**config.mk**
```make
export PLATFORM = asap7
export DESIGN_NAME = nunchuk_reader
export DESIGN_NICKNAME = d
export VERILOG_FILES = /design/src/rtl/nunchuk_reader.sv
export SDC_FILE = /design/constraint.sdc
export NUM_CORES = 1
export LEC_CHECK = 0
export BUFFER_PORTS_ARGS = -buffer_cell BUFx2_ASAP7_75t_R
export CAP_MARGIN = 20
export CORE_ASPECT_RATIO = 0.6
export CORE_MARGIN = 1
export CORE_UTILIZATION = 55
export CORNER = BC
export DETAILED_ROUTE_END_ITERATION = 8
export GPL_ROUTABILITY_DRIVEN = 1
export GPL_TIMING_DRIVEN = 0
export PLACE_DENSITY = 0.84
export SETUP_SLACK_MARGIN = 2.0
export SKIP_LAST_GASP = 1
export SYNTH_ARGS = -nofsm -noshare
export SYNTH_HDL_FRONTEND = slang
export SYNTH_SLANG_ARGS = --single-unit
export TNS_END_PERCENT = 20
```
**constraint.sdc**
```tcl
# times in ps, capacitances in fF
create_clock -name clock -period 466 [get_ports clock]
set_input_delay 46.6 -clock clock [delete_from_list [all_inputs] [get_ports clock]]
set_output_delay 46.6 -clock clock [all_outputs]
set_load 1 [all_outputs]
```
**src/rtl/nunchuk_reader.sv**
```systemverilog
// I2C master that initialises a Wii Nunchuk, then polls its 6-byte report into wii_data.
// Define NUNCHUK_RETRY_EN to rerun power-up and init after a NACK instead of parking in FAULT.
module nunchuk_reader #(
    parameter int         CLK_FREQ       = 100000000,
    parameter int         I2C_FREQ       = 100000,
    parameter logic [6:0] DEV_ADDR       = 7'h52,
    parameter int         POWERUP_CYCLES = 2000000,
    parameter int         CONV_CYCLES    = 100000,
    parameter int         POLL_CYCLES    = 1000000
) (
    input  logic        clock,
    input  logic        reset,
    output logic        scl_oe,
    output logic        sda_oe,
    input  logic        sda_in,
    output logic [47:0] wii_data,
    output logic        data_valid,
    output logic        error
);
    localparam int QDIV = CLK_FREQ / (4 * I2C_FREQ);
    localparam int QW   = (QDIV > 1) ? $clog2(QDIV) : 1;

    typedef enum logic [2:0] {
        POWERUP, INIT1, INIT2, CONV_REQ, CONV_WAIT, READ, POLL_WAIT, FAULT
    } state_t;
    typedef enum logic [1:0] {PH_IDLE, PH_START, PH_BYTE, PH_STOP} phase_t;

    state_t        state, state_nxt;
    phase_t        phase, phase_nxt;
    logic [QW-1:0] qcnt;
    logic          tick;
    logic [1:0]    qpos, qpos_nxt;
    logic [3:0]    bit_idx, bit_idx_nxt;
    logic [2:0]    byte_idx, byte_idx_nxt;
    logic [31:0]   wait_cnt, wait_cnt_nxt, wait_lim;
    logic          aborted, aborted_nxt;
    logic          ack_bit;
    logic [7:0]    shift;
    logic [47:0]   shadow;
    logic [7:0]    tx_byte;
    logic [2:0]    last_byte;
    logic          rd_data;
    logic          sample_en, byte_done, nack, load;

    assign tick    = (qcnt == QW'(QDIV - 1));
    assign rd_data = (state == READ) && (byte_idx != 3'd0);

    always_comb begin
        tx_byte   = 8'h00;
        last_byte = 3'd2;
        wait_lim  = 32'(POLL_CYCLES);
        case (state)
            INIT1:     tx_byte = (byte_idx == 3'd1) ? 8'hF0 : 8'h55;
            INIT2:     tx_byte = (byte_idx == 3'd1) ? 8'hFB : 8'h00;
            CONV_REQ:  last_byte = 3'd1;
            READ:      last_byte = 3'd6;
            POWERUP:   wait_lim = 32'(POWERUP_CYCLES);
            CONV_WAIT: wait_lim = 32'(CONV_CYCLES);
            default:   ;
        endcase
        if (byte_idx == 3'd0)
            tx_byte = {DEV_ADDR, state == READ};
    end

    always_comb begin
        state_nxt    = state;
        phase_nxt    = phase;
        qpos_nxt     = qpos;
        bit_idx_nxt  = bit_idx;
        byte_idx_nxt = byte_idx;
        wait_cnt_nxt = wait_cnt;
        aborted_nxt  = aborted;
        sample_en    = 1'b0;
        byte_done    = 1'b0;
        nack         = 1'b0;
        load         = 1'b0;
        case (state)
            POWERUP, CONV_WAIT, POLL_WAIT: begin
                wait_cnt_nxt = wait_cnt + 32'd1;
                if (tick && wait_cnt >= wait_lim - 32'd1) begin
                    wait_cnt_nxt = 32'd0;
                    phase_nxt    = PH_START;
                    qpos_nxt     = 2'd0;
                    state_nxt    = (state == POWERUP)   ? INIT1 :
                                   (state == CONV_WAIT) ? READ  : CONV_REQ;
                end
            end
            INIT1, INIT2, CONV_REQ, READ: if (tick) begin
                qpos_nxt = qpos + 2'd1;
                case (phase)
                    PH_START: if (qpos == 2'd3) begin
                        phase_nxt    = PH_BYTE;
                        bit_idx_nxt  = 4'd0;
                        byte_idx_nxt = 3'd0;
                    end
                    PH_BYTE: begin
                        sample_en = (qpos == 2'd2);
                        if (qpos == 2'd3) begin
                            if (bit_idx != 4'd8) begin
                                bit_idx_nxt = bit_idx + 4'd1;
                            end else begin
                                // End of the ACK slot: a released SDA on a write byte is a NACK.
                                bit_idx_nxt = 4'd0;
                                byte_done   = rd_data;
                                if (!rd_data && ack_bit) begin
                                    nack        = 1'b1;
                                    aborted_nxt = 1'b1;
                                    phase_nxt   = PH_STOP;
                                end else if (byte_idx == last_byte) begin
                                    phase_nxt = PH_STOP;
                                end else begin
                                    byte_idx_nxt = byte_idx + 3'd1;
                                end
                            end
                        end
                    end
                    PH_STOP: if (qpos == 2'd3) begin
                        phase_nxt   = PH_IDLE;
                        aborted_nxt = 1'b0;
                        if (aborted) begin
`ifdef NUNCHUK_RETRY_EN
                            state_nxt = POWERUP;
`else
                            state_nxt = FAULT;
`endif
                        end else begin
                            case (state)
                                INIT1:    begin state_nxt = INIT2;    phase_nxt = PH_START; end
                                INIT2:    begin state_nxt = CONV_REQ; phase_nxt = PH_START; end
                                CONV_REQ: state_nxt = CONV_WAIT;
                                default:  begin state_nxt = POLL_WAIT; load = 1'b1; end
                            endcase
                        end
                    end
                    default: phase_nxt = PH_START;
                endcase
            end
            default: ;
        endcase
    end

    // Line drive is a pure decode of registered state, so reset releases both lines at once.
    always_comb begin
        scl_oe = 1'b0;
        sda_oe = 1'b0;
        case (phase)
            PH_START: begin
                scl_oe = (qpos == 2'd3);
                sda_oe = qpos[1];
            end
            PH_BYTE: begin
                scl_oe = !qpos[1];
                if (rd_data)
                    sda_oe = (bit_idx == 4'd8) && (byte_idx != 3'd6);
                else
                    sda_oe = (bit_idx != 4'd8) && !tx_byte[3'd7 - bit_idx[2:0]];
            end
            PH_STOP: begin
                scl_oe = (qpos == 2'd0);
                sda_oe = !qpos[1];
            end
            default: ;
        endcase
    end

    always_ff @(posedge clock) begin
        if (reset) begin
            state    <= POWERUP;
            phase    <= PH_IDLE;
            qcnt     <= '0;
            qpos     <= 2'd0;
            bit_idx  <= 4'd0;
            byte_idx <= 3'd0;
            wait_cnt <= 32'd0;
            aborted  <= 1'b0;
        end else begin
            state    <= state_nxt;
            phase    <= phase_nxt;
            qcnt     <= tick ? '0 : qcnt + 1'b1;
            qpos     <= qpos_nxt;
            bit_idx  <= bit_idx_nxt;
            byte_idx <= byte_idx_nxt;
            wait_cnt <= wait_cnt_nxt;
            aborted  <= aborted_nxt;
        end
    end

    always_ff @(posedge clock) begin
        if (reset) begin
            ack_bit    <= 1'b0;
            shift      <= 8'h00;
            shadow     <= 48'h0;
            wii_data   <= 48'h0;
            data_valid <= 1'b0;
            error      <= 1'b0;
        end else begin
            data_valid <= load;
            if (sample_en) begin
                if (bit_idx == 4'd8)
                    ack_bit <= sda_in;
                else
                    shift <= {shift[6:0], sda_in};
            end
            if (byte_done)
                shadow <= {shadow[39:0], shift};
            if (nack)
                error <= 1'b1;
            // C and Z arrive active-low; present them active-high.
            if (load) begin
                wii_data <= {shadow[47:2], ~shadow[1:0]};
                error    <= 1'b0;
            end
        end
    end
endmodule

```
==> results.json, run 1 <==
{
  "r2r_slack_ps": 151,
  "coreArea_sq_um": 190,
  "wl_microns": 2040,
  "viasPerCell": 7.74,
  "reg2regPathDepth": 8,
  "route.detailed.wl_per_inst_microns": 2.04,
  "critPathSlowestCell": "DFFHQNx1",
  "clk_pin_slew_worst_paths_ps": 13,
  "drive_gt1_share_pct": 37.9,
  "area_growth_pct": 12.4,
  "dieArea_sq_um": 258,
  "yosys-top-cells-area": "DFFHQNx1 (44%), OA211x2 (13%), NAND2x1 (11%), INVx1 (4.2%), BUFx2 (3.3%)",
  "antennaDiodeCount": 0,
  "ys_ff_latch": 162,
  "max_slew_margin_pct": 78.0,
  "crit_arrival_ps": 293,
  "finalSetupViolations": 0,
  "p_leak_uw": 0.0853,
  "ys.flop_type": "DFFHQNx1",
  "ys_async_sr_fraction_pct": 0,
  "numCtsBuffers": 17,
  "hold-worst-slack_ps": 5.61,
  "synth_top_cell_area_share_pct": 43.7,
  "yosysTopAreaCell": "DFFHQNx1",
  "synth_cells": 834,
  "globalRoutem3Util_pct": 15.4,
  "io_buffers": 54,
  "crit_path_start_kind": "flop",
  "hold_viol": 0,
  "power.density_mw_per_mm2": 8970,
  "required_ps": 419,
  "hp-class": "in2reg",
  "synthTopCellsByCount": "DFFHQNx1 (162), NAND2x1 (132), OA211x2 (117)",
  "synth-seq-area-share_pct": 43.7,
  "start_util_pct": 56.9,
  "yosysUniqueCellTypes": 33,
  "timing.rr.start": "state[1]$_SDFFE_PP0P_",
  "fin_crit_sh_pct": 72.9,
  "path_max_fanout": 10,
  "wl_m2_microns": 901,
  "crit_top_cell": "BUFx2",
  "die_h_microns": 12.9,
  "final_max_slew_viol_count": 0,
  "whs_path_depth": 2,
  "grt_start_max_net_pins": 18,
  "worstMarginPinSlew_ps": 70.3,
  "drt_iter0_drc": 249,
  "rsz0062_at_grt": "no",
  "place_congestion": 0.586,
  "top_usage_layer": "M2",
  "r2r-end": "wait_cnt[31]$_SDFFE_PP0P_",
  "yosysWarnings": 1,
  "grtUsagem4_pct": 3.07,
  "post-route-util_pct": 64.0,
  "cts_tree": "built",
  "cp_slowest_stage_delay_ps": 39,
  "max_freq_mhz": 2940,
  "cts_setup_buffers": 0,
  "maxCapViolCount": 0,
  "synth_nets": 837,
  "grt_pass1_wl_microns": 3240,
  "num_vias": 7722,
  "dp.cells": 966,
  "chipWidth_microns": 20.1,
  "remaining_drc_errors": 0,
  "critPathTopFamily": "buffers and inverters",
  "dr_wl_m3_microns": 823,
  "fp-row-count": 39,
  "dpl.hpwl_microns": 1500,
  "finalNonFillerCells": 998,
  "postCtsHoldBufs": 0,
  "yosys.cell_count.top_type": "DFFHQNx1",
  "end_kind": "output port",
  "period_needed_ps": 340,
  "tns_ps": 0,
  "clk_root_buffer_cell": "BUFx4",
  "grt_usage_pct": 9.63,
  "nets": 910,
  "clock_skew_ps": 5.49,
  "cp-startpoint": "state[0]$_SDFFE_PP0P_",
  "grt_pass1_vias": 6639,
  "status": "finished clean",
  "synth.avg_cell_area_sq_um": 0.130,
  "hold_start": "sda_in",
  "crit_buf_inv": 3,
  "cts_resized": 0,
  "path_cells": "BUFx2, BUFx2, OR3x1, AND3x1, NOR2x1, AOI221x1, OA211x2, AO21x1, BUFx2",
  "use_m2_pct": 26.8,
  "path_class": "reg2out",
  "clock_latency_ps": 64,
  "netlist_area_sq_um": 108,
  "route.m4.wl_microns": 270,
  "htreeDepth": 4,
  "first_pass_iters": 4,
  "ios": 55,
  "grt-ovfl-total": 0,
  "drtAntennaViolNets": 0,
  "peakVddDrop_mv": 3.12,
  "hold_end": "ack_bit$_SDFFE_PP0P_",
  "cts_sinks": 162,
  "ctsLongestPathBuffers": 2
}
## logic make-up after synthesis
kind of cell	count (synthesis)	share of synthesized area, %
buffers and inverters	160	8.08
adders and majority gates	2	0.243
AOI/OAI and AO/OA	186	19.6
xor gates and xnor gates	19	2.82
DFF	162	43.7
and+or+nand+nor	305	25.6
## power breakdown
part,leakage [uW],switching [uW],internal [uW],total (uW)
Combinational,0.0530,10.3,5.97,16.3
Sequential,0.0267,2.04,525,528
Clock,0.00561,246,300,546
## how the worst max path moves through the flow
stage | cells after the start | endpoint | slack [ps]
4_1_cts | 9 | sda_oe | 126
5_1_grt | 9 | sda_oe | 113
3_3_place_gp | 8 | wait_cnt[31]$_SDFFE_PP0P_ | 152
3_5_place_dp | 8 | wait_cnt[31]$_SDFFE_PP0P_ | 150
2_1_floorplan | 8 | wait_cnt[31]$_SDFFE_PP0P_ | 166
6_report | 9 | sda_oe | 126
## cell usage in the layout (no fill, tap or decap), types with 12 or more instances in the layout
master and count:
AND2x2 24, AND3x1 38, AO21x1 22, BUFx10 16
BUFx2 103, DFFHQNx1 162, INVx1 104, NAND2x1 132
NOR2x1 18, OA211x2 117, OA21x2 21, OAI21x1 12
OR2x2 21, OR3x1 32, OR4x1 21, XOR2x2 17
## sequential cells by signal, summed over array words and instances (netlist names)
name        cells
aborted         1
ack_bit         1
bit_idx         4
byte_idx        3
data_valid      1
error           1
phase           2
qcnt            8
qpos            2
shadow         48
shift           8
state           3
wait_cnt       32
wii_data       48
## metal layers
layer | vias to the layer above | share of wire (%)
M5 | 2 | 2.0
M2 | 4113 | 44
M4 | 52 | 13
M1 | 2976 | -
M3 | 579 | 40
M7 | - | 0
M6 | 0 | 0.20
## through the flow
step | instance area, sq um | power (uW) | worst slack (ps)
after floorplan | 108 | 558 | 166
after global placement | 114 | 561 | 152
after detailed placement | 114 | 561 | 150
after CTS | 122 | 1090 | 126
after global routing | 122 | 1110 | 113
final | 122 | 1090 | 126
## layout make-up
type | instances | area, sq um
timing repair buffer | 54 | 3.94
inverter | 105 | 4.64
fill | 902 | 68.4
clock inverter | 12 | 2.71
multi-input combinational | 512 | 52.1
tap | 78 | 2.27
sequential | 162 | 47.2
buffer | 55 | 4.10
clock buffer | 20 | 4.48
Power figures use the tool's default switching activity.
==> run 2: changes to the inputs <==
--- a/config.mk
+++ b/config.mk
@@ -14,7 +14,7 @@
 export DETAILED_ROUTE_END_ITERATION = 8
 export GPL_ROUTABILITY_DRIVEN = 1
 export GPL_TIMING_DRIVEN = 0
-export PLACE_DENSITY = 0.84
+export PLACE_DENSITY = 0.87
 export SETUP_SLACK_MARGIN = 2.0
 export SKIP_LAST_GASP = 1
 export SYNTH_ARGS = -nofsm -noshare
==> constraint.sdc (replaced) <==
# times in ps, capacitances in fF
create_clock -name clock -period 290 [get_ports clock]
set_input_delay 29 -clock clock [delete_from_list [all_inputs] [get_ports clock]]
set_output_delay 29 -clock clock [all_outputs]
set_load 1 [all_outputs]
==> results.json, run 2 (synthesis gave the netlist of run 1 again) <==
{
  "p_comb_share_pct": 1.6,
  "layout_common_cells": "DFFHQNx1 (159), NAND2x1 (132), OA211x2 (117)",
  "dieArea_sq_um": 258,
  "wl_m2_microns": 882,
  "max_freq_mhz": 3420,
  "coreArea_sq_um": 190,
  "rsz0062_at_grt": "yes",
  "route.detailed.wl_per_inst_microns": 2.09,
  "seqPwrFrac_pct": 49.9,
  "status": "finished, violations left",
  "grt_usage_pct": 10.1,
  "chipWidth_microns": 20.1,
  "dr_wl_m3_microns": 866,
  "end_kind": "flop",
  "wl_microns": 2130,
  "largestRegisters": "shadow: 48 flops, wii_data: 48 flops, wait_cnt: 32 flops",
  "peakVddDrop_mv": 4.78,
  "crit_arrival_ps": 348,
  "cp-startpoint": "state[1]$_SDFFE_PP0P_",
  "grt_pass1_wl_microns": 3400,
  "crit_path_end": "wait_cnt[31]$_SDFFE_PP0P_",
  "r2r-end": "wait_cnt[31]$_SDFFE_PP0P_",
  "finalSetupViolations": 6,
  "place_ws_ps": -16.9,
  "r2r_slack_ps": -3,
  "multi_input_area_sq_um": 52.4,
  "drt_iter0_drc": 253,
  "grt_pass1_vias": 6751,
  "power_switching_uw": 366,
  "final_common_cell": "DFFHQNx1",
  "reg2regPathDepth": 8,
  "path_max_fanout": 8,
  "cts_sinks": 162,
  "ctsLongestPathBuffers": 2,
  "period_needed_ps": 293,
  "worstMarginPinSlew_ps": 72.7,
  "max_slew_margin_pct": 77.3,
  "timing.rr.start": "state[1]$_SDFFE_PP0P_",
  "grt_start_max_net_pins": 17,
  "nets": 932,
  "clock_latency_ps": 65,
  "setup_ws_ps": -2.81,
  "htreeDepth": 4,
  "route.m4.wl_microns": 334,
  "num_vias": 7812,
  "p_clk_share_pct": 48.4,
  "clock_skew_ps": 5.26,
  "routed.top_layer": "M6",
  "power.density_mw_per_mm2": 13800,
  "fillers": 884,
  "maxCapViolCount": 0,
  "fp-row-count": 39,
  "place_congestion": 0.567,
  "remaining_drc_errors": 0,
  "crit_path_start_kind": "flop",
  "antennaDiodeCount": 0,
  "dpl.hpwl_microns": 1550,
  "viasPerCell": 7.66,
  "die_h_microns": 12.9,
  "fin_crit_sh_pct": 101,
  "clk_pin_slew_worst_paths_ps": 12,
  "final_max_slew_viol_count": 0,
  "required_ps": 345,
  "ios": 55,
  "path_class": "reg2reg",
  "numCtsBuffers": 17,
  "drive_gt1_share_pct": 40.2,
  "clk_root_buffer_cell": "BUFx4",
  "seq_area_sq_um": 47.3,
  "grt-ovfl-total": 0,
  "cts_tree": "built",
  "p_leak_uw": 0.0899,
  "intPower_uw": 1330,
  "drtAntennaViolNets": 0,
  "violations": "negative setup slack",
  "area_growth_pct": 13.7,
  "hold_viol": 0,
  "io_buffers": 54,
  "tns_ps": -9.69,
  "switching_share_pct": 21.5,
  "first_pass_iters": 4,
  "hp-class": "in2reg",
  "start_util_pct": 56.9
}
run 2: power by group through the flow:
stage	Clock, uW	Combinational (uW)	Sequential, uW
after floorplan	0	21.0	876
after detailed placement	0	25.9	876
final	823	28.0	848
after global routing	849	29.5	848
after CTS	821	28.0	849
after global placement	0	25.7	876
run 2: repair_timing:
action                                  4_1_cts  5_1_grt
hold buffers                                  3        0
setup buffers                                18        1
endpoints found under the hold margin         2        0
resized for setup                            24        5
gates cloned                                  0        0
endpoints found under the setup margin       51       51
pin swaps                                     8        3
run 2: stage by stage:
stage	std cells	util [%]	cell area (sq um)	total power, uW	hold WS [ps]
5_1_grt	1020	64.7	123	1730	6.72
4_1_cts	1019	64.6	123	1700	7.53
2_1_floorplan	834	-	108	897	39.2
3_5_place_dp	966	60.2	114	902	41.6
6_report	1020	64.7	123	1700	8.60
3_3_place_gp	966	60.2	114	902	40.5
run 2: routing by layer:
layer	vias to the layer above	GRT usage, %
M7	-	0
M6	0	0
M5	4	2.08
M4	65	3.72
M3	592	16.6
M2	4131	27.6
M1	3020	-
run 2: worst min-delay path by stage:
stage / from / endpoint / depth (start not counted)
3_3_place_gp: error$_SDFFE_PP0P_ / error$_SDFFE_PP0P_ / 1
6_report: reset / byte_idx[1]$_SDFFE_PP0P_ / 5
3_5_place_dp: error$_SDFFE_PP0P_ / error$_SDFFE_PP0P_ / 1
5_1_grt: reset / byte_idx[1]$_SDFFE_PP0P_ / 5
2_1_floorplan: error$_SDFFE_PP0P_ / error$_SDFFE_PP0P_ / 1
4_1_cts: reset / byte_idx[1]$_SDFFE_PP0P_ / 5
run 2: area by class of cell:
| class | count | share of cell area (%) |
|---|---|---|
| inverter | 105 | 3.78 |
| timing repair buffer | 76 | 4.74 |
| sequential | 162 | 38.5 |
| clock inverter | 7 | 0.735 |
| clock buffer | 25 | 3.95 |
| multi-input combinational | 512 | 42.6 |
| tap | 78 | 1.85 |
| buffer | 55 | 3.84 |
run 2: critical path, cell delays in order, from the launching register on:
cell and delay, ps:
DFFHQNx2 51, INVx4 12, AO21x2 27, OR4x2 43, OR5x1 42, OR4x1 32
OR5x1 33, XOR2x2 28, AND2x4 13
